File: src/rtl/fifo_rd_scheduler_pkg.sv
// Shared types and helpers for the FIFO read scheduler: FSM state encoding,
// fixed timing constants and the round-robin search used by the picker.
package fifo_rd_scheduler_pkg;

    typedef enum logic [2:0] {
        ST_IDLE,
        ST_SWITCH,
        ST_SETTLE,
        ST_POP,
        ST_GAP,
        ST_DRAIN
    } state_t;

    localparam int SWITCH_TIMEOUT = 4;
    localparam int GAP_CYCLES     = 1;
    localparam int MAX_CHANNELS   = 32;

    // A single channel still needs a 1-bit index to keep port widths legal.
    function automatic int chan_width(input int n);
        return (n > 1) ? $clog2(n) : 1;
    endfunction

    // First set request strictly after pointer, wrapping at n. Returns the
    // pointer itself when nothing is requested; callers qualify with |req.
    function automatic logic [31:0] rr_next(input logic [31:0]             pointer,
                                            input logic [MAX_CHANNELS-1:0] req,
                                            input int unsigned             n);
        logic [31:0] idx;
        logic        hit;
        rr_next = pointer;
        hit     = 1'b0;
        for (int unsigned k = 1; k <= MAX_CHANNELS; k++) begin
            idx = pointer + k;
            if (idx >= n) idx = idx - n;
            if (k <= n && !hit && req[idx[4:0]]) begin
                rr_next = idx;
                hit     = 1'b1;
            end
        end
    endfunction

endpackage

File: src/rtl/fifo_rd_scheduler_if.sv
// Selector-facing and host-facing signals of the read scheduler. Names are
// seen from the scheduler (master) side: o_* it drives, i_* it samples.
interface fifo_rd_scheduler_if
    import fifo_rd_scheduler_pkg::*;
#(
    parameter int CHANNEL_WIDTH = 32,
    parameter int CHANNEL_DEPTH = 1024,
    parameter int CHANNELS_CNT  = 3
);
    localparam int CW  = chan_width(CHANNELS_CNT);
    localparam int FCW = $clog2(CHANNEL_DEPTH) + 1;

    // Selector side
    logic [CW-1:0]            o_channel_rd_select;
    logic                     o_rd_en;
    logic [CW-1:0]            i_channel_rd_select;
    logic [CHANNEL_WIDTH-1:0] i_rd_data;
    logic                     i_rd_valid;
    logic [FCW-1:0]           i_fill_count;
    logic [CHANNELS_CNT-1:0]  i_rd_valid_channels;

    // Host readout stream
    logic [CHANNEL_WIDTH-1:0] o_data;
    logic [CW-1:0]            o_channel;
    logic                     o_last;
    logic                     o_valid;
    logic                     i_ready;

    modport master (
        output o_channel_rd_select, o_rd_en, o_data, o_channel, o_last, o_valid,
        input  i_channel_rd_select, i_rd_data, i_rd_valid, i_fill_count,
               i_rd_valid_channels, i_ready
    );

    modport slave (
        input  o_channel_rd_select, o_rd_en, o_data, o_channel, o_last, o_valid,
        output i_channel_rd_select, i_rd_data, i_rd_valid, i_fill_count,
               i_rd_valid_channels, i_ready
    );

endinterface

File: src/rtl/fifo_rd_scheduler_rr_pick.sv
// Combinational round-robin picker: first requesting channel strictly after
// the pointer, wrapping circularly over CHANNELS_CNT requests.
module fifo_rd_scheduler_rr_pick
    import fifo_rd_scheduler_pkg::*;
#(
    parameter int CHANNELS_CNT = 3,
    parameter int CW           = chan_width(CHANNELS_CNT)
) (
    input  logic [CW-1:0]           pointer,
    input  logic [CHANNELS_CNT-1:0] req,
    output logic [CW-1:0]           pick,
    output logic                    found
);

    logic [MAX_CHANNELS-1:0] req_ext;
    logic [31:0]             next_idx;

    // NOTE: every always_comb output gets a default before any branch so no
    // path can leave it unassigned and infer a latch.
    always_comb begin
        req_ext                  = '0;
        req_ext[CHANNELS_CNT-1:0] = req;
        next_idx                 = rr_next(32'(pointer), req_ext, CHANNELS_CNT);
        pick                     = CW'(next_idx);
        found                    = |req;
    end

endmodule

File: src/rtl/fifo_rd_scheduler.sv
// Round-robin burst reader for the multichannel FIFO selector. Hides the
// selector's switch latency and registered-data lag, emits a tagged stream.
module fifo_rd_scheduler
    import fifo_rd_scheduler_pkg::*;
#(
    parameter int CHANNEL_WIDTH = 32,
    parameter int CHANNEL_DEPTH = 1024,
    parameter int CHANNELS_CNT  = 3,
    parameter int BURST_MAX     = 16
) (
    input  logic                clk,
    input  logic                rst,
    input  logic                i_enable,
    fifo_rd_scheduler_if.master bus,
    output logic                o_busy,
    output logic [31:0]         o_words_drained
);

    localparam int CW  = chan_width(CHANNELS_CNT);
    localparam int FCW = $clog2(CHANNEL_DEPTH) + 1;
    localparam int BCW = $clog2(BURST_MAX + 1);
    localparam int WCW = $clog2(SWITCH_TIMEOUT + GAP_CYCLES + 1);

    state_t                   state_q,   state_d;
    logic [CW-1:0]            target_q,  target_d;
    logic [CW-1:0]            rr_ptr_q,  rr_ptr_d;
    logic [BCW-1:0]           burst_q,   burst_d;
    logic [WCW-1:0]           wait_q,    wait_d;
    logic [CW-1:0]            sel_q,     sel_d;
    logic                     rd_en_q,   rd_en_d;
    logic [CHANNEL_WIDTH-1:0] data_q,    data_d;
    logic [CW-1:0]            chan_q,    chan_d;
    logic                     last_q,    last_d;
    logic                     valid_q,   valid_d;
    logic                     busy_d;
    logic [31:0]              drained_d;

    logic [CW-1:0]            pick;
    logic                     pick_found;
    logic                     xfer;
    logic                     pop_last;

    fifo_rd_scheduler_rr_pick #(
        .CHANNELS_CNT (CHANNELS_CNT),
        .CW           (CW)
    ) u_rr_pick (
        .pointer (rr_ptr_q),
        .req     (bus.i_rd_valid_channels),
        .pick    (pick),
        .found   (pick_found)
    );

    assign bus.o_channel_rd_select = sel_q;
    assign bus.o_rd_en             = rd_en_q;
    assign bus.o_data              = data_q;
    assign bus.o_channel           = chan_q;
    assign bus.o_last              = last_q;
    assign bus.o_valid             = valid_q;

    always_comb begin
        state_d   = state_q;
        target_d  = target_q;
        rr_ptr_d  = rr_ptr_q;
        burst_d   = burst_q;
        wait_d    = wait_q;
        sel_d     = sel_q;
        rd_en_d   = 1'b0;
        data_d    = data_q;
        chan_d    = chan_q;
        last_d    = last_q;
        valid_d   = valid_q;
        drained_d = o_words_drained;

        xfer     = valid_q && bus.i_ready;
        pop_last = (burst_q == BCW'(BURST_MAX - 1)) ||
                   (bus.i_fill_count == FCW'(1));

        if (xfer) begin
            valid_d   = 1'b0;
            drained_d = o_words_drained + 32'd1;
        end

        unique case (state_q)
            ST_IDLE: begin
                if (i_enable && pick_found) begin
                    target_d = pick;
                    sel_d    = pick;
                    burst_d  = '0;
                    wait_d   = '0;
                    state_d  = ST_SWITCH;
                end
            end

            // A selector that never confirms the channel is a fault; give up
            // without advancing the pointer so the same channel is retried.
            ST_SWITCH: begin
                if (bus.i_channel_rd_select == target_q) begin
                    state_d = ST_SETTLE;
                end else if (wait_q == WCW'(SWITCH_TIMEOUT - 1)) begin
                    state_d = ST_IDLE;
                end else begin
                    wait_d = wait_q + WCW'(1);
                end
            end

            ST_SETTLE: state_d = ST_POP;

            ST_POP: begin
                if (!valid_q || xfer) begin
                    if (!bus.i_rd_valid) begin
                        state_d = ST_DRAIN;
                    end else begin
                        data_d  = bus.i_rd_data;
                        chan_d  = target_q;
                        valid_d = 1'b1;
                        last_d  = pop_last;
                        rd_en_d = 1'b1;
                        burst_d = burst_q + BCW'(1);
                        wait_d  = '0;
                        state_d = pop_last ? ST_DRAIN : ST_GAP;
                    end
                end
            end

            // The selector still presents the word just popped; skip it.
            ST_GAP: begin
                if (wait_q == WCW'(GAP_CYCLES - 1)) begin
                    state_d = ST_POP;
                end else begin
                    wait_d = wait_q + WCW'(1);
                end
            end

            ST_DRAIN: begin
                if (!valid_q) begin
                    rr_ptr_d = target_q;
                    state_d  = ST_IDLE;
                end
            end

            default: state_d = ST_IDLE;
        endcase

        busy_d = (state_d != ST_IDLE);
    end

    // NOTE: sequential state uses non-blocking assignments so every register
    // samples the pre-edge values, independent of statement order.
    always_ff @(posedge clk or posedge rst) begin
        if (rst) begin
            state_q         <= ST_IDLE;
            target_q        <= '0;
            rr_ptr_q        <= CW'(CHANNELS_CNT - 1);
            burst_q         <= '0;
            wait_q          <= '0;
            sel_q           <= '0;
            rd_en_q         <= 1'b0;
            data_q          <= '0;
            chan_q          <= '0;
            last_q          <= 1'b0;
            valid_q         <= 1'b0;
            o_busy          <= 1'b0;
            o_words_drained <= '0;
        end else begin
            state_q         <= state_d;
            target_q        <= target_d;
            rr_ptr_q        <= rr_ptr_d;
            burst_q         <= burst_d;
            wait_q          <= wait_d;
            sel_q           <= sel_d;
            rd_en_q         <= rd_en_d;
            data_q          <= data_d;
            chan_q          <= chan_d;
            last_q          <= last_d;
            valid_q         <= valid_d;
            o_busy          <= busy_d;
            o_words_drained <= drained_d;
        end
    end

endmodule

File: src/flat_wrapper.sv
// flat-port wrapper written by rule: the top's interface ports become plain ports
module fifo_rd_scheduler_flat import fifo_rd_scheduler_pkg::*;
#(
    parameter int CHANNEL_WIDTH = 32,
    parameter int CHANNEL_DEPTH = 1024,
    parameter int CHANNELS_CNT  = 3,
    parameter int BURST_MAX     = 16
)
  (clk, rst, i_enable, o_busy, o_words_drained, bus_o_channel_rd_select, bus_o_rd_en, bus_o_data, bus_o_channel, bus_o_last, bus_o_valid, bus_i_channel_rd_select, bus_i_rd_data, bus_i_rd_valid, bus_i_fill_count, bus_i_rd_valid_channels, bus_i_ready);
  fifo_rd_scheduler_if #(.CHANNEL_WIDTH(CHANNEL_WIDTH), .CHANNEL_DEPTH(CHANNEL_DEPTH), .CHANNELS_CNT(CHANNELS_CNT)) bus_i ();
  input  logic clk;
  input  logic rst;
  input  logic i_enable;
  output logic o_busy;
  output logic [31:0] o_words_drained;
  output wire logic [$bits(bus_i.o_channel_rd_select)-1:0] bus_o_channel_rd_select;
  output wire logic [$bits(bus_i.o_rd_en)-1:0] bus_o_rd_en;
  output wire logic [$bits(bus_i.o_data)-1:0] bus_o_data;
  output wire logic [$bits(bus_i.o_channel)-1:0] bus_o_channel;
  output wire logic [$bits(bus_i.o_last)-1:0] bus_o_last;
  output wire logic [$bits(bus_i.o_valid)-1:0] bus_o_valid;
  input wire logic [$bits(bus_i.i_channel_rd_select)-1:0] bus_i_channel_rd_select;
  input wire logic [$bits(bus_i.i_rd_data)-1:0] bus_i_rd_data;
  input wire logic [$bits(bus_i.i_rd_valid)-1:0] bus_i_rd_valid;
  input wire logic [$bits(bus_i.i_fill_count)-1:0] bus_i_fill_count;
  input wire logic [$bits(bus_i.i_rd_valid_channels)-1:0] bus_i_rd_valid_channels;
  input wire logic [$bits(bus_i.i_ready)-1:0] bus_i_ready;
  assign bus_o_channel_rd_select = bus_i.o_channel_rd_select;
  assign bus_o_rd_en = bus_i.o_rd_en;
  assign bus_o_data = bus_i.o_data;
  assign bus_o_channel = bus_i.o_channel;
  assign bus_o_last = bus_i.o_last;
  assign bus_o_valid = bus_i.o_valid;
  assign bus_i.i_channel_rd_select = bus_i_channel_rd_select;
  assign bus_i.i_rd_data = bus_i_rd_data;
  assign bus_i.i_rd_valid = bus_i_rd_valid;
  assign bus_i.i_fill_count = bus_i_fill_count;
  assign bus_i.i_rd_valid_channels = bus_i_rd_valid_channels;
  assign bus_i.i_ready = bus_i_ready;
  fifo_rd_scheduler #(.CHANNEL_WIDTH(CHANNEL_WIDTH), .CHANNEL_DEPTH(CHANNEL_DEPTH), .CHANNELS_CNT(CHANNELS_CNT), .BURST_MAX(BURST_MAX)) u_core (.clk(clk), .rst(rst), .i_enable(i_enable), .bus(bus_i), .o_busy(o_busy), .o_words_drained(o_words_drained));
endmodule
File: config.mk
export PLATFORM = asap7
export DESIGN_NAME = fifo_rd_scheduler_flat
export DESIGN_NICKNAME = d
export VERILOG_FILES = /design/src/rtl/fifo_rd_scheduler_pkg.sv /design/src/rtl/fifo_rd_scheduler_if.sv /design/src/rtl/fifo_rd_scheduler_rr_pick.sv /design/src/rtl/fifo_rd_scheduler.sv /design/src/flat_wrapper.sv
export SDC_FILE = /design/constraint.sdc
export NUM_CORES = 1
export LEC_CHECK = 0
export BUFFER_PORTS_ARGS = -buffer_cell BUFx2_ASAP7_75t_R
export CORE_MARGIN = 1
export CORE_UTILIZATION = 40
export CORNER = WC
export DETAILED_ROUTE_END_ITERATION = 8
export PLACE_DENSITY = 0.64
export SLEW_MARGIN = 10
export SYNTH_ARGS = -nofsm -noshare
export SYNTH_HDL_FRONTEND = slang
export SYNTH_SLANG_ARGS = --single-unit
File: constraint.sdc
# times in ps, capacitances in fF
create_clock -name clk -period 570 [get_ports clk]
set_input_delay 57 -clock clk [delete_from_list [all_inputs] [get_ports clk]]
set_output_delay 57 -clock clk [all_outputs]
set_load 10 [all_outputs]
File: asap7_excerpts/config.mk
# From asap7/config.mk (excerpt)
# The design's config.mk overrides what is set with ?=.
export DONT_USE_CELLS          = *x1p*_ASAP7* *xp*_ASAP7*
export DONT_USE_CELLS          += SDF* ICG*
export IO_PLACER_H             ?= M4
export IO_PLACER_V             ?= M5
export MIN_ROUTING_LAYER       ?= M2
export MIN_CLK_ROUTING_LAYER   ?= M4
export MAX_ROUTING_LAYER       ?= M7
File: asap7_excerpts/tech.lef
# From asap7/lef/asap7_tech_1x_201209.lef (excerpt)
LAYER M1
  TYPE ROUTING ;
  DIRECTION VERTICAL ;
  PITCH 0.036 ;
  WIDTH 0.018 ;
END M1
LAYER M2
  TYPE ROUTING ;
  DIRECTION HORIZONTAL ;
  WIDTH 0.018 ;
  PITCH 0.045 0.036 ;
END M2
LAYER M3
  TYPE ROUTING ;
  DIRECTION VERTICAL ;
  PITCH 0.036 ;
  WIDTH 0.018 ;
END M3
LAYER M4
  TYPE ROUTING ;
  DIRECTION HORIZONTAL ;
  PITCH 0.048 ;
  WIDTH 0.024 ;
END M4
LAYER M5
  TYPE ROUTING ;
  DIRECTION VERTICAL ;
  PITCH 0.048 ;
  WIDTH 0.024 ;
END M5
LAYER M6
  TYPE ROUTING ;
  DIRECTION HORIZONTAL ;
  PITCH 0.064 ;
  WIDTH 0.032 ;
END M6
LAYER M7
  TYPE ROUTING ;
  DIRECTION VERTICAL ;
  PITCH 0.064 ;
  WIDTH 0.032 ;
  TYPE ROUTING ;
  DIRECTION VERTICAL ;
END M7
# From asap7/lef/asap7sc7p5t_28_R_1x_220121a.lef (excerpt)
SITE asap7sc7p5t
  CLASS CORE ;
  SIZE 0.054 BY 0.270 ;
END asap7sc7p5t
File: asap7_excerpts/setRC.tcl
# From asap7/setRC.tcl (excerpt)
# Resistance in kohm and capacitance in fF, per um of wire. Final timing uses extracted values instead.
set_layer_rc -layer M2 -resistance 4.62311E-02 -capacitance 1.84542E-01
set_layer_rc -layer M3 -resistance 3.63251E-02 -capacitance 1.53955E-01
set_layer_rc -layer M4 -resistance 2.03083E-02 -capacitance 1.89434E-01
set_layer_rc -layer M5 -resistance 1.93005E-02 -capacitance 1.71593E-01
set_layer_rc -layer M6 -resistance 1.18619E-02 -capacitance 1.76146E-01
set_layer_rc -layer M7 -resistance 1.25311E-02 -capacitance 1.47030E-01
set_wire_rc -signal -resistance 3.23151E-02 -capacitance 1.73323E-01
set_wire_rc -clock -resistance 5.13971E-02 -capacitance 1.44549E-01
File: asap7_excerpts/cells.lib
/* Parts of the Liberty data used for synthesis and timing (excerpt, values as in the source).
   Cells: for some kinds of gate, the type with the most instances after synthesis (run 1). It also
   covers part of the worst setup path after synthesis (run 1). Delay tables are given for some arcs
   of that path, cut to the rows and columns near its slews and loads. Where several tables fit an
   arc's edges, the slowest sets its delay; tables that set no delay on this path are left out.
   Units and nominal conditions, the same in each file, are given once. Everything else is left out.
   */
/* asap7/lib/NLDM/asap7sc7p5t_INVBUF_RVT_SS_nldm_220122.lib.gz */
library (asap7sc7p5t_INVBUF_RVT_SS_nldm_211120) {
  delay_model : table_lookup;
  capacitive_load_unit (1,ff);
  leakage_power_unit : "1pW";
  time_unit : "1ps";
  voltage_unit : "1V";
  nom_temperature : 100;
  nom_voltage : 0.63;
  operating_conditions (PVT_0P63V_100C) {
    process : 1;
    temperature : 100;
    voltage : 0.63;
  }
  lu_table_template (delay_template_7x7_x1) {
    variable_1 : input_net_transition;
    variable_2 : total_output_net_capacitance;
  }
  cell (BUFx3_ASAP7_75t_R) {
    area : 0.08748;
    pin (Y) {
      direction : output;
      function : "A";
      max_capacitance : 92.16;
      timing () {
        related_pin : "A";
        timing_sense : positive_unate;
        timing_type : combinational;
        cell_fall (delay_template_7x7_x1) {
          index_1 ("20, 40, 80");
          index_2 ("2.88, 5.76, 11.52, 23.04");
          values ( \
            "33.4763, 39.1304, 49.1311, 68.0859", \
            "40.4033, 46.0787, 56.0753, 74.8951", \
            "51.3206, 57.2445, 67.4644, 86.3942" \
          );
        }
      }
    }
    pin (A) {
      direction : input;
      capacitance : 0.587707;
      rise_capacitance : 0.587656;
      fall_capacitance : 0.587707;
    }
  }
  cell (INVx1_ASAP7_75t_R) {
    area : 0.04374;
    leakage_power () {
      value : 707.158;
    }
    pin (Y) {
      direction : output;
      function : "!A";
      max_capacitance : 46.08;
    }
    pin (A) {
      direction : input;
      capacitance : 0.578766;
      rise_capacitance : 0.578766;
      fall_capacitance : 0.578112;
    }
  }
}
/* asap7/lib/NLDM/asap7sc7p5t_SEQ_RVT_SS_nldm_220123.lib */
library (asap7sc7p5t_SEQ_RVT_SS_nldm_220123) {
  lu_table_template (delay_template_7x7) {
    variable_1 : input_net_transition;
    variable_2 : total_output_net_capacitance;
  }
  cell (DFFASRHQNx1_ASAP7_75t_R) {
    area : 0.37908;
    leakage_power () {
      value : 4004.39;
    }
    pin (QN) {
      direction : output;
      function : "IQN";
      max_capacitance : 46.08;
      timing () {
        related_pin : "CLK";
        timing_sense : non_unate;
        timing_type : rising_edge;
        cell_fall (delay_template_7x7) {
          index_1 ("5, 10, 20");
          index_2 ("1.44, 2.88");
          values ( \
            "89.6984, 103.894", \
            "91.5516, 105.75", \
            "95.2297, 109.433" \
          );
        }
      }
    }
    pin (CLK) {
      direction : input;
      capacitance : 0.433982;
      rise_capacitance : 0.433982;
      fall_capacitance : 0.433396;
    }
    pin (D) {
      direction : input;
      capacitance : 0.527811;
      rise_capacitance : 0.527811;
      fall_capacitance : 0.521693;
    }
    pin (RESETN) {
      direction : input;
      capacitance : 0.704025;
      rise_capacitance : 0.704025;
      fall_capacitance : 0.701066;
    }
    pin (SETN) {
      direction : input;
      capacitance : 1.02641;
      rise_capacitance : 1.02641;
      fall_capacitance : 1.0259;
    }
    ff (IQN,IQNN) {
      clear : "!SETN";
      clocked_on : "CLK";
      next_state : "!D";
      preset : "!RESETN";
    }
  }
}
/* asap7/lib/NLDM/asap7sc7p5t_SIMPLE_RVT_SS_nldm_211120.lib.gz */
library (asap7sc7p5t_SIMPLE_RVT_SS_nldm_211120) {
  lu_table_template (delay_template_7x7_x1) {
    variable_1 : input_net_transition;
    variable_2 : total_output_net_capacitance;
  }
  cell (OR2x2_ASAP7_75t_R) {
    area : 0.08748;
    leakage_power () {
      value : 1874.86;
    }
    pin (Y) {
      direction : output;
      function : "(A) + (B)";
      max_capacitance : 92.16;
    }
    pin (A) {
      direction : input;
      capacitance : 0.473034;
      rise_capacitance : 0.464643;
      fall_capacitance : 0.473034;
    }
    pin (B) {
      direction : input;
      capacitance : 0.486821;
      rise_capacitance : 0.486821;
      fall_capacitance : 0.485815;
    }
  }
  cell (OR3x1_ASAP7_75t_R) {
    area : 0.08748;
    pin (Y) {
      direction : output;
      function : "(A) + (B) + (C)";
      max_capacitance : 46.08;
      timing () {
        related_pin : "C";
        timing_sense : positive_unate;
        timing_type : combinational;
        cell_fall (delay_template_7x7_x1) {
          index_1 ("10, 20, 40");
          index_2 ("0.72, 1.44, 2.88");
          values ( \
            "44.2832, 49.8127, 58.8612", \
            "46.2898, 51.8108, 60.8392", \
            "49.9615, 55.4759, 64.4735" \
          );
        }
      }
    }
    pin (A) {
      direction : input;
      capacitance : 0.549179;
      rise_capacitance : 0.549179;
      fall_capacitance : 0.548439;
    }
    pin (B) {
      direction : input;
      capacitance : 0.510903;
      rise_capacitance : 0.504309;
      fall_capacitance : 0.510903;
    }
    pin (C) {
      direction : input;
      capacitance : 0.511424;
      rise_capacitance : 0.50249;
      fall_capacitance : 0.511424;
    }
  }
  cell (OR4x1_ASAP7_75t_R) {
    area : 0.10206;
    pin (Y) {
      direction : output;
      function : "(A) + (B) + (C) + (D)";
      max_capacitance : 46.08;
      timing () {
        related_pin : "A";
        timing_sense : positive_unate;
        timing_type : combinational;
        cell_fall (delay_template_7x7_x1) {
          index_1 ("20, 40");
          index_2 ("0.72, 1.44, 2.88");
          values ( \
            "52.3696, 58.6737, 68.78", \
            "57.2389, 63.5329, 73.6193" \
          );
        }
      }
      timing () {
        related_pin : "B";
        timing_sense : positive_unate;
        timing_type : combinational;
        cell_fall (delay_template_7x7_x1) {
          index_1 ("20, 40, 80");
          index_2 ("0.72, 1.44");
          values ( \
            "56.2461, 62.5703", \
            "60.2463, 66.5584", \
            "68.0551, 74.5163" \
          );
        }
      }
    }
    pin (A) {
      direction : input;
      capacitance : 0.553988;
      rise_capacitance : 0.553988;
      fall_capacitance : 0.55117;
    }
    pin (B) {
      direction : input;
      capacitance : 0.50988;
      rise_capacitance : 0.503481;
      fall_capacitance : 0.50988;
    }
    pin (C) {
      direction : input;
      capacitance : 0.505853;
      rise_capacitance : 0.497947;
      fall_capacitance : 0.505853;
    }
    pin (D) {
      direction : input;
      capacitance : 0.524946;
      rise_capacitance : 0.515291;
      fall_capacitance : 0.524946;
    }
  }
  cell (OR5x1_ASAP7_75t_R) {
    area : 0.11664;
    pin (Y) {
      direction : output;
      function : "(A) + (B) + (C) + (D) + (E)";
      max_capacitance : 46.08;
      timing () {
        related_pin : "E";
        timing_sense : positive_unate;
        timing_type : combinational;
        cell_fall (delay_template_7x7_x1) {
          index_1 ("10, 20, 40");
          index_2 ("1.44, 2.88");
          values ( \
            "78.8959, 90.0949", \
            "80.7947, 91.9709", \
            "83.8743, 95.0801" \
          );
        }
      }
    }
    pin (A) {
      direction : input;
      capacitance : 0.483058;
      rise_capacitance : 0.483058;
      fall_capacitance : 0.480976;
    }
    pin (B) {
      direction : input;
      capacitance : 0.434739;
      rise_capacitance : 0.428503;
      fall_capacitance : 0.434739;
    }
    pin (C) {
      direction : input;
      capacitance : 0.433194;
      rise_capacitance : 0.425076;
      fall_capacitance : 0.433194;
    }
    pin (D) {
      direction : input;
      capacitance : 0.434474;
      rise_capacitance : 0.424912;
      fall_capacitance : 0.434474;
    }
    pin (E) {
      direction : input;
      capacitance : 0.47167;
      rise_capacitance : 0.461119;
      fall_capacitance : 0.47167;
    }
  }
  cell (XNOR2x1_ASAP7_75t_R) {
    area : 0.17496;
    pin (Y) {
      direction : output;
      function : "(A * B) + (!A * !B)";
      max_capacitance : 46.08;
      timing () {
        related_pin : "B";
        timing_sense : negative_unate;
        timing_type : combinational;
        when : "!A";
        cell_rise (delay_template_7x7_x1) {
          index_1 ("20, 40");
          index_2 ("0.72, 1.44, 2.88");
          values ( \
            "18.6137, 23.3377, 32.6307", \
            "22.6811, 28.1263, 37.6479" \
          );
        }
      }
    }
    pin (A) {
      direction : input;
      capacitance : 1.3931;
      rise_capacitance : 1.38115;
      fall_capacitance : 1.3931;
    }
    pin (B) {
      direction : input;
      capacitance : 1.40192;
      rise_capacitance : 1.39616;
      fall_capacitance : 1.40192;
    }
  }
}
Word level (Yosys, flattened, before mapping)
Index checks and enable logic that the tools add are counted.

word-level totals
  memories kept = 0
  output and inout bits = 72
  bits in latches = 0
  bits in writable memories = 0
  input port bits = 53
  register bits after elaboration = 85
  bits in read-only memories = 0
  logic and storage cells = 104

cells by class
  magnitude comparators = 6
  divide/modulo/power cells = 0
  add/sub/neg operators = 9
  multiply operators = 0
  bitwise gates (word level) = 1
  multiplexer cells = 41
  eq/ne operators = 15
  shifts and indexed selects = 0
  reduce and logical (&&, ||, !) cells = 20

operators by type and width
  cell                                                    number
  two-way mux 3 bit                                       13
  adder 32 x 1 -> 32 bit (second input constant)          1
  >= comparator 32 x 2 -> 1 bit (second input constant)   1
  two-way mux 5 bit                                       6
  < comparator 5 x 6 -> 1 bit (second input constant)     3
  one-hot mux 3 bit (6 select lines)                      1
  binary-select mux 1 bit (select 5 bit)                  3
  two-way mux 1 bit                                       13
  one-hot mux 3 bit (4 select lines)                      1
  subtractor 3 x 2 -> 4 bit (second input constant)       3
  equality test 11 x 1 -> 1 bit (second input constant)   1
  one-hot mux 5 bit (2 select lines)                      1
  equality test 3 x 2 -> 1 bit (second input constant)    3
  inequality test 2 bit (second input constant)           4
  AND reduction 7 bit                                     1
  adder 2 x 2 -> 3 bit (second input constant)            2
  equality test 3 bit (second input constant)             2
  >= comparator 3 x 2 -> 1 bit (second input constant)    2
  logical NOT 3 bit                                       2
  two-way mux 2 bit                                       3
  adder 5 x 1 -> 5 bit (second input constant)            1
  equality test 5 x 4 -> 1 bit (second input constant)    1
  logical AND 1 bit                                       4
  inequality test 2 x 1 -> 1 bit (second input constant)  2
  other kinds (14)                                        18

Depth between registers and ports, before layout
Gate-level depths: netlist (run 1).

  depth after elaboration = 12
  mapped depth = 8
  mapped depth without buffers = 5

By module
From an unflattened synthesis (run 1), not the netlist that was laid out.

unflattened totals
  cell total of the unflattened synthesis = 421
  area total of the unflattened synthesis = 62.315 um2

by module, submodules not included
  module                     area an instance (um2)  times used  seq. area each (um2)  cells each
  fifo_rd_scheduler          61.134                  1           32.222                410
  fifo_rd_scheduler_rr_pick  1.181                   1           0.000                 11

Worst setup path before layout (run 1)
OpenSTA, ideal clock, no wires.

  path kind = register to register
  start = register u_core.o_words_drained[3]
  end = register u_core.o_words_drained[29]
  slack = 100.2 ps
  period minus slack after synthesis = 469.8 ps
  required time = 528.0 ps
  library setup time = 42.0 ps
  path buffers = 1
  arrival time = 427.8 ps
  cell stages (with the launch flop) = 7
  cell sequence = DFFASRHQNx1 -> OR4x1 -> OR5x1 -> BUFx3 -> OR4x1 -> OR3x1 -> XNOR2x1

between the ends
  word-level cells in the longest chain between the ends = 1

RTL lines
  item                    line                      text
  from (decl)             fifo_rd_scheduler.sv:16   output logic [31:0] o_words_drained
  from (signal assigned)  fifo_rd_scheduler.sv:177  o_words_drained <= drained_d;
  adder 32 x 1 -> 32 bit  fifo_rd_scheduler.sv:80   drained_d = o_words_drained + 32'd1;

No other way between the ends.
A chain may end at the register's enable or synchronous reset.

Final worst setup path (run 1)
  start = register u_core.o_words_drained[3]
  end = register u_core.o_words_drained[14]

Same word-level chain as after synthesis.

Cells and area after synthesis (run 1), for the excerpt's cell types
cells by type
  library cell                   number  area of all instances (um2)
  INVx1                          88      3.849
  DFFASRHQNx1                    85      32.222
  OR2x2                          42      3.674
  OR3x1                          24      2.100
  OR4x1                          17      1.735
  OR5x1                          5       0.583
  XNOR2x1                        3       0.525
  BUFx3                          1       0.087
  types not in the excerpt (22)  160     17.656
  all cells                      425     62.432

Cell delays on the worst setup path before layout (run 1)
OpenSTA, ideal clock, no wires.

start of the path
  path kind = register to register
  clock arrival at the launching flip-flop = 0.0 ps

arc by arc
  library cell  pins     edges       input slew (ps)  load (fF)  cell delay (ps)  arrival at the output (ps)
  DFFASRHQNx1   CLK->QN  rise->fall  0.0              2.80       101.3            101.3
  OR4x1         B->Y     fall->fall  59.3             0.47       61.8             163.1
  OR5x1         E->Y     fall->fall  20.5             2.13       86.3             249.4
  BUFx3         A->Y     fall->fall  41.3             6.32       47.4             296.8
  OR4x1         A->Y     fall->fall  28.6             1.29       59.4             356.2
  OR3x1         C->Y     fall->fall  28.4             1.40       53.1             409.2
  XNOR2x1       B->Y     fall->rise  26.4             0.53       18.6             427.8

at the end point
  arrival time = 427.8 ps
  required time = 528.0 ps
  slack = 100.2 ps

==> results_dict.tcl, run 1 <==
set metrics [dict create \
    synth_area_um2 62.4 \
    seq_area_frac_synth_pct 51.6 \
    io_pins 125 \
    synthFlopType "DFFASRHQNx1" \
    regArea_um2 32.2 \
    port_buffers 124 \
    peakVddDrop_v 0.00195 \
    fmax_mhz 1930 \
    cts_root_buffer "BUFx4" \
    gp_congestion 0.564 \
    place_area_um2 77.0 \
    grt.total_usage_pct 7.55 \
    ys_ff_latch 85 \
    die_w_um 14.5 \
    max-slew-margin-rel_pct 31.8 \
    utilization_pct 52.2 \
    hold_viol_final 0 \
    synthCells 425 \
    m2Wirelength_um 493 \
    critical_path_required_ps 638 \
    slew_viol_final 0 \
    dp_slack_ps 59.2 \
    cpMaxStageDelayCell "DFFASRHQNx1" \
    status "finished clean" \
    die-height_um 14.5 \
    viasPerCell 6.12 \
    path_cells "OR4x1, OR5x1, BUFx2, OR2x2, OR3x1, XNOR2x2" \
    wl_m3_um 596 \
    rsz0062_at_grt "false" \
    avgSynthCellArea_um2 0.147 \
    worst_pin_slew_ps 218 \
    cts-buffers-inserted 9 \
    max_stage_delay_ps 119 \
    insertion_delay_ps 95 \
    end_kind "register" \
    grt_pass1_wl_mm 2.04 \
    final_area_um2 78.8 \
    grt_pass1_vias 4220 \
    drt-total-wl_mm 1.28 \
    fin_ws_ps 51.2 \
    cap_violations 0 \
    async_flop_share_pct 100 \
    firstDrtPassIters 4 \
    fin_cells 728 \
    cts.sinks 85 \
    drc 0 \
    leakage_nw 705 \
    hold_path_class "input port to async pin" \
    min_period_ps 519 \
    multi_input_area_um2 24.9 \
    start_util_pct 41.4 \
    layout_commonest_cell "BUFx2" \
    yosysUniqueCellTypes 30 \
    layout-drive-gt1-share_pct 42.8 \
    crit_buf_inv 1 \
    gr-total-overflow 0 \
    fin_worst_skew_ps 6.50 \
    cts_setup_buffers 0 \
    setup_viol 0 \
    grt_max_degree 48 \
    synth_warnings 1 \
    core_um2 151 \
    post-route-period-util_pct 91.0 \
    htreeDepth 3 \
    rows 45 \
    wl_m4_um 127 \
    critPathKind "register to register" \
    crit_arrival_ps 587 \
    ant_nets 0 \
    path_clk_slew_ps 41 \
    crit_family "simple AND/OR/NAND/NOR gates" \
    syn_to_final_growth_pct 26.3 \
    power_density_mw_per_mm2 8890 \
    fillers 785 \
    cts_tree "built" \
    dr_total_vias 4454 \
    drtIter0Drc 32 \
    cts_buffer_depth 2 \
    hpwl_um 968 \
    dieArea_um2 210 \
    path_max_fanout 7 \
    antenna_cells 0 \
    wl_per_cell_um 1.75 \
    critPathLaunchType "register" \
    tns_ps 0 \
    post-place-cells 711 \
    final_cell_mix "129 x BUFx2, 86 x INVx1, 85 x DFFASRHQNx1, 85 x TIEHIx1, 42 x OR2x2" \
    final_nets 686 \
]
==> timing repair <==
| item | in CTS | in global routing |
|---|---|---|
| hold buffers | 1 | 0 |
| gates resized for setup | 0 | 0 |
| endpoints found under the hold margin | 1 | 0 |
==> cells by family after synthesis <==
kind of cell / share of synthesized area (%)
other: 0.0701
and+or+nand+nor: 17.9
AOI/OAI and AO/OA: 13.5
buffers and inverters: 8.41
DFF: 51.6
xor gates and xnor gates: 8.55
==> cell usage after synthesis (4+ instances only) <==
cell | n | area [µm²]
AO32x1 | 4 | 0.467
OR5x1 | 5 | 0.583
AO21x1 | 13 | 1.14
OR2x2 | 42 | 3.67
NOR2x1 | 10 | 0.875
INVx1 | 88 | 3.85
XNOR2x2 | 27 | 4.33
OA21x2 | 40 | 4.08
OR3x1 | 24 | 2.10
DFFASRHQNx1 | 85 | 32.2
BUFx2 | 18 | 1.31
NAND2x1 | 10 | 0.875
OR4x1 | 17 | 1.74
AND2x2 | 6 | 0.525
AND3x1 | 6 | 0.525
OAI21x1 | 7 | 0.816
==> through the flow <==
stage                     power, W  hold WS (ps)
after floorplan           0.000552          76.0
after global placement    0.000616           101
after detailed placement  0.000619           102
after CTS                 0.000704          6.54
after global routing      0.000723          4.02
final                     0.000701          8.02
==> path summary, 6_finish.rpt <==
path / start / end / slack (ps) / depth (start not counted)
hold / removal: rst / u_core.o_words_drained[27] / 8 / 2
max in group asynchronous: rst / u_core.bus.o_rd_en / 395 / 3
setup reg to reg: u_core.o_words_drained[3] / u_core.o_words_drained[14] / 51 / 6
hold reg to reg: u_core.o_words_drained[31] / u_core.o_words_drained[31] / 102 / 2
setup / recovery: u_core.o_words_drained[3] / u_core.o_words_drained[14] / 51 / 6
min in group clk: bus_i_ready / u_core.bus.o_valid / 10 / 3
==> worst register-to-register path, stage by stage, from the launching register on <==
cell         delay, ps
DFFASRHQNx1        119
OR4x1               64
OR5x1              105
BUFx2               63
OR2x2               49
OR3x1               48
XNOR2x2             44
==> sequential cells by signal, summed over array words and instances (netlist names) <==
name and count:
u_core.bus.o_rd_en 1, u_core.bus.o_valid 1, u_core.o_words_drained 32, u_core.bus.o_last 1, u_core.state_q 3, u_core.wait_q 3, u_core.bus.o_data 32, u_core.burst_q 5
u_core.rr_ptr_q 2, u_core.target_q 2, u_core.o_busy 1, u_core.bus.o_channel 2
==> layer usage <==
metal	GRT usage (%)	share of wire (%)	vias up
M3	14.2	47	266
M2	17.1	39	2437
M4	2.77	9.9	67
M6	0	0.16	0
M7	0	0	-
M1	-	-	1682
M5	3.14	4.5	2
==> final cells by class <==
class                           count  area share (%)
Multi-Input combinational cell    232            31.6
Clock buffer                       12            1.78
Tie cell                           85            4.72
Tap cell                           90            3.33
Clock inverter                      4           0.444
Timing Repair Buffer              132            12.3
Inverter                           88            4.94
Sequential cell                    85            40.9
==> power breakdown <==
| part | switching (W) | internal (W) |
|---|---|---|
| Sequential | 0.0000314 | 0.000198 |
| Clock | 0.0000480 | 0.0000380 |
| Combinational | 0.000253 | 0.000131 |
| Total | 0.000333 | 0.000367 |
No activity file was read; power rests on OpenSTA's default activity.
==> run 2: changes to the inputs <==
--- a/config.mk
+++ b/config.mk
@@ -7,10 +7,10 @@
 export LEC_CHECK = 0
 export BUFFER_PORTS_ARGS = -buffer_cell BUFx2_ASAP7_75t_R
 export CORE_MARGIN = 1
-export CORE_UTILIZATION = 40
+export CORE_UTILIZATION = 24
 export CORNER = WC
 export DETAILED_ROUTE_END_ITERATION = 8
-export PLACE_DENSITY = 0.64
+export PLACE_DENSITY = 0.43
 export SLEW_MARGIN = 10
 export SYNTH_ARGS = -nofsm -noshare
 export SYNTH_HDL_FRONTEND = slang
==> run 2 against run 1 <==
Compared with the run above: die area rose by 56%; setup slack improved by 4.3 ps; core utilization fell by 21 points; register-to-register slack improved by 4 ps; combinational power barely moved; critical path depth did not move; clock power fell by 6.4%; largest power group unchanged; highest routed layer is now M5; flip-flop and latch count did not move; critical endpoint is now u_core.o_words_drained[11].
==> results_dict.tcl, run 2 (synthesis gave the netlist of run 1 again) <==
set metrics [dict create \
    path_max_fanout 8 \
    layout-drive-gt1-share_pct 42.8 \
    dr_total_vias 4455 \
    fin_worst_skew_ps 7.96 \
    layout_commonest_cell "BUFx2" \
    max-slew-margin-rel_pct 27.1 \
    cts.sinks 85 \
    drt-total-wl_mm 1.36 \
    power_density_mw_per_mm2 8740 \
    peakVddDrop_v 0.00352 \
    cts-buffers-inserted 9 \
    slew_viol_final 0 \
    cts_tree "built" \
    firstDrtPassIters 3 \
    total_switching_power_w 0.000335 \
    die-height_um 18.1 \
    fillers 1250 \
    swShare_pct 48.1 \
    grt_pass1_wl_mm 2.13 \
    min_period_ps 515 \
    fmax_mhz 1940 \
    hold_path_class "input port to async pin" \
    core_um2 256 \
    die_w_um 18.1 \
    port_buffers 124 \
    insertion_delay_ps 96 \
    rsz0062_at_grt "false" \
    io_pins 125 \
    grt_max_degree 61 \
    status "finished clean" \
    ant_nets 0 \
    seqPwrFrac_pct 33.0 \
    hpwl_mm 1.02 \
    post-place-cells 740 \
    comb_power_share_pct 55.4 \
    cts_root_buffer "BUFx4" \
    dieArea_um2 329 \
    setup_viol 0 \
    grt_pass1_vias 4316 \
    leakage_nw 701 \
    critical_path_required_ps 640 \
    drc 0 \
    crit_arrival_ps 585 \
    hold_viol_final 0 \
    rows 59 \
    antenna_cells 0 \
    grt.total_usage_pct 5.06 \
    cts_buffer_depth 2 \
    critPathKind "register to register" \
    start_util_pct 24.4 \
    gr-total-overflow 0 \
    post-route-period-util_pct 90.3 \
    final_cell_mix "129 x BUFx2, 86 x INVx1, 85 x DFFASRHQNx1, 85 x TIEHIx1, 42 x OR2x2" \
    critPathLaunchType "register" \
    wl_per_cell_um 1.80 \
    final_nets 687 \
    intPower_w 0.000360 \
    end_kind "register" \
    clock_power_share_pct 11.6 \
    htreeDepth 3 \
    drtIter0Drc 44 \
    cap_violations 0 \
    tns_ps 0 \
    worst_pin_slew_ps 233 \
    syn_to_final_growth_pct 27.4 \
    path_clk_slew_ps 39 \
    gp_congestion 0.516 \
    viasPerCell 5.89 \
    cts_resized 0 \
    fin_cells 756 \
]
run 2: metrics by stage:
stage	hold slack [ps]	setup WS, ps	util [%]	total power, W	instance area, µm²
6_report	4.83	55.5	31.0	0.000695	79.5
5_1_grt	0.915	39.1	31.0	0.000721	79.5
4_1_cts	5.44	52.0	31.0	0.000703	79.5
3_5_place_dp	102	57.7	30.4	0.000621	77.9
3_3_place_gp	101	56.5	30.4	0.000620	77.9
2_1_floorplan	76.0	100	-	0.000552	66.1
run 2: worst max-delay path, cell delays in order, from the launching register on:
cell and delay [ps]:
DFFASRHQNx1 111, OR4x1 63, OR5x1 112, BUFx3 55, OR4x1 66, OR2x2 40, XNOR2x2 42
run 2: final timing paths:
check                                      startpoint                    endpoint  slack, ps  depth (start not counted)
min                                               rst       u_core.bus.o_data[22]          5                          2
max reg2reg                 u_core.o_words_drained[4]  u_core.o_words_drained[11]         55                          6
max                         u_core.o_words_drained[4]  u_core.o_words_drained[11]         55                          6
min in group clk                     bus_i_rd_data[3]        u_core.bus.o_data[3]         11                          3
max in group asynchronous                         rst       u_core.bus.o_data[21]        393                          3
min reg2reg                u_core.o_words_drained[31]  u_core.o_words_drained[31]        101                          2
run 2: repair_timing:
item | 4_1_cts | 5_1_grt
setup buffers | 0 | 0
hold buffers | 1 | 0
hold endpoints to repair | 1 | 0
run 2: power by group through the flow:
stage / clock, W / sequential [W] / combinational (W)
final: 0.0000805 / 0.000230 / 0.000385
after global placement: 0 / 0.000233 / 0.000387
after floorplan: 0 / 0.000223 / 0.000329
after global routing: 0.0000882 / 0.000233 / 0.000400
after CTS: 0.0000843 / 0.000230 / 0.000389
after detailed placement: 0 / 0.000234 / 0.000387
run 2: cell type report:
type | count | area (µm²) | area share (%)
clock buffers | 10 | 1.09 | 1.38
clock inverters | 5 | 0.437 | 0.550
inverters | 88 | 3.91 | 4.91
multi-input cells | 232 | 24.9 | 31.3
flip-flops and latches | 85 | 32.2 | 40.5
well taps | 118 | 3.44 | 4.33
tie cells | 85 | 3.72 | 4.68
repair buffers | 133 | 9.78 | 12.3
run 2: metal layers:
| layer | GRT usage [%] | vias up | wire length, µm | share of wire, % |
|---|---|---|---|---|
| M6 | 0 | 0 | 0 | 0 |
| M7 | 0 | - | 0 | 0 |
| M5 | 1.82 | 0 | 62 | 4.6 |
| M4 | 1.94 | 87 | 103 | 7.6 |
| M1 | - | 1681 | - | - |
| M2 | 11.1 | 2450 | 532 | 39 |
| M3 | 10.0 | 237 | 663 | 49 |
==> run 3: changes to the inputs <==
--- a/config.mk
+++ b/config.mk
@@ -5,13 +5,13 @@
 export SDC_FILE = /design/constraint.sdc
 export NUM_CORES = 1
 export LEC_CHECK = 0
-export BUFFER_PORTS_ARGS = -buffer_cell BUFx2_ASAP7_75t_R
 export CORE_MARGIN = 1
 export CORE_UTILIZATION = 24
 export CORNER = WC
 export DETAILED_ROUTE_END_ITERATION = 8
-export PLACE_DENSITY = 0.43
-export SLEW_MARGIN = 10
+export DONT_BUFFER_PORTS = 1
+export PLACE_DENSITY = 0.39
+export SLEW_MARGIN = 20
 export SYNTH_ARGS = -nofsm -noshare
 export SYNTH_HDL_FRONTEND = slang
 export SYNTH_SLANG_ARGS = --single-unit
==> run 3 against run 2 <==
Compared with the run above: combinational power fell by 10%; non-clock buffer count fell by 83; cell count fell by 11%; count of clock-buffer cells in the layout rose by 1; clock skew rose by 0.79 ps; core utilization fell by 2.1 points; final area fell by 6.6%; critical endpoint unchanged; highest routed layer unchanged.
==> results_dict.tcl, run 3 (synthesis gave the netlist of run 1 again) <==
set metrics [dict create \
    status "finished clean" \
    total_switching_power_w 0.000328 \
    min_period_ps 509 \
    final_cell_mix "86 x INVx1, 85 x DFFASRHQNx1, 85 x TIEHIx1, 45 x BUFx2, 42 x OR2x2" \
    cts_setup_buffers 0 \
    htreeDepth 3 \
    layout-drive-gt1-share_pct 34.4 \
    final_nets 604 \
    hold_viol_final 0 \
    die-height_um 18.1 \
    viasPerCell 6.09 \
    fin_worst_skew_ps 8.74 \
    drc 0 \
    hpwl_um 992 \
    cts_tree "built" \
    grt.total_usage_pct 5.08 \
    r2r_slack_ps 61 \
    max_stage_delay_ps 114 \
    hold_path_class "input port to register" \
    cts.sinks 85 \
    grt_pass1_wl_mm 2.09 \
    dieArea_um2 329 \
    rows 59 \
    clock_power_share_pct 13.6 \
    die_w_um 18.1 \
    path_max_fanout 10 \
    seqPwrFrac_pct 34.5 \
    ant_nets 0 \
    cts_buffer_depth 2 \
    grt_max_degree 64 \
    core_um2 256 \
    path_clk_slew_ps 44 \
    fin_ws_ps 60.9 \
    cap_violations 0 \
    power_density_mw_per_mm2 8960 \
    max-slew-margin-rel_pct 33.8 \
    post-route-period-util_pct 89.3 \
    intPower_w 0.000336 \
    critPathKind "register to register" \
    tns_ps 0 \
    syn_to_final_growth_pct 18.9 \
    critPathMostFrequentCell "OR4x1" \
    critPathLaunchType "register" \
    fillers 1210 \
    grt_pass1_vias 3951 \
    cts_resized 0 \
    io_pins 125 \
    fmax_mhz 1960 \
    cts-buffers-inserted 9 \
    dp_slack_ps 60.4 \
    gp_congestion 0.521 \
    drtIter0Drc 87 \
    worst_pin_slew_ps 212 \
    drt-total-wl_mm 1.37 \
    rsz0062_at_grt "false" \
    antenna_cells 0 \
    swShare_pct 49.4 \
    dr_total_vias 4104 \
    firstDrtPassIters 4 \
    path_cells "OR4x1, OR5x1, BUFx2, OR4x1, OR2x2, XNOR2x2" \
    leakage_nw 643 \
    port_buffers 0 \
    p_total_w 0.000665 \
    gr-total-overflow 0 \
    slew_viol_final 0 \
    cpMaxStageDelayCell "DFFASRHQNx1" \
    insertion_delay_ps 99 \
    cts_root_buffer "BUFx4" \
    start_util_pct 24.4 \
    end_kind "register" \
    comb_power_share_pct 51.9 \
    critical_path_required_ps 647 \
    layout_commonest_cell "INVx1" \
    crit_arrival_ps 586 \
    peakVddDrop_v 0.00406 \
    setup_viol 0 \
    wl_per_cell_um 2.03 \
]
## run 3: worst max-delay path: cells and delay by family, from the launching register on
| family | cells | cell delay (ps) |
|---|---|---|
| XOR/XNOR | 1 | 43 |
| AND/OR/NAND/NOR | 4 | 268 |
| flip-flops | 1 | 114 |
| buffers and inverters | 1 | 61 |
## run 3: stage by stage
stage	hold slack (ps)	utilization (%)	area, µm²	cells
3_5_place_dp	73.9	26.9	68.9	616
5_1_grt	0.185	29.0	74.3	674
4_1_cts	0.855	28.7	73.5	669
2_1_floorplan	76.0	-	66.1	509
6_report	5.48	29.0	74.3	674
3_3_place_gp	73.0	26.9	68.9	616
## run 3: power by group through the flow
stage	sequential (W)	combinational, W	clock, W
4_1_cts	0.000230	0.000347	0.0000941
3_5_place_dp	0.000233	0.000342	0
6_report	0.000229	0.000345	0.0000905
5_1_grt	0.000232	0.000359	0.0000980
2_1_floorplan	0.000223	0.000329	0
3_3_place_gp	0.000233	0.000342	0
## run 3: what timing repair did
item / CTS / global route
endpoints found under the setup margin: 0 / 0
hold buffers: 37 / 3
endpoints found under the hold margin: 98 / 21
## run 3: path summary, 6_finish.rpt
check	startpoint	end	cells after the start
setup / recovery	u_core.o_words_drained[4]	u_core.o_words_drained[11]	6
hold / removal	bus_i_rd_valid_channels[2]	u_core.target_q[0]	3
setup reg to reg	u_core.o_words_drained[4]	u_core.o_words_drained[11]	6
hold reg to reg	u_core.burst_q[4]	u_core.burst_q[4]	2
max in group asynchronous	rst	u_core.burst_q[2]	6
min in group asynchronous	rst	u_core.bus.o_data[22]	4
## run 3: final cells by class
class | count | area [µm²] | share of cell area (%)
Sequential cell | 85 | 32.2 | 43.4
Clock inverter | 5 | 0.510 | 0.687
Clock buffer | 11 | 1.30 | 1.75
Inverter | 88 | 3.91 | 5.26
Tie cell | 85 | 3.72 | 5.01
Tap cell | 118 | 3.44 | 4.63
Multi-Input combinational cell | 232 | 24.9 | 33.6
Timing Repair Buffer | 50 | 4.24 | 5.71
## run 3: per-layer routing
metal  up-vias  routed length [µm]  track usage (%)
M7           -                   0                0
M6           0                   0                0
M5           0                  83             1.96
M4          91                 115             2.16
M3         194                 623             9.69
M2        2302                 548             11.2
M1        1517                   -                -
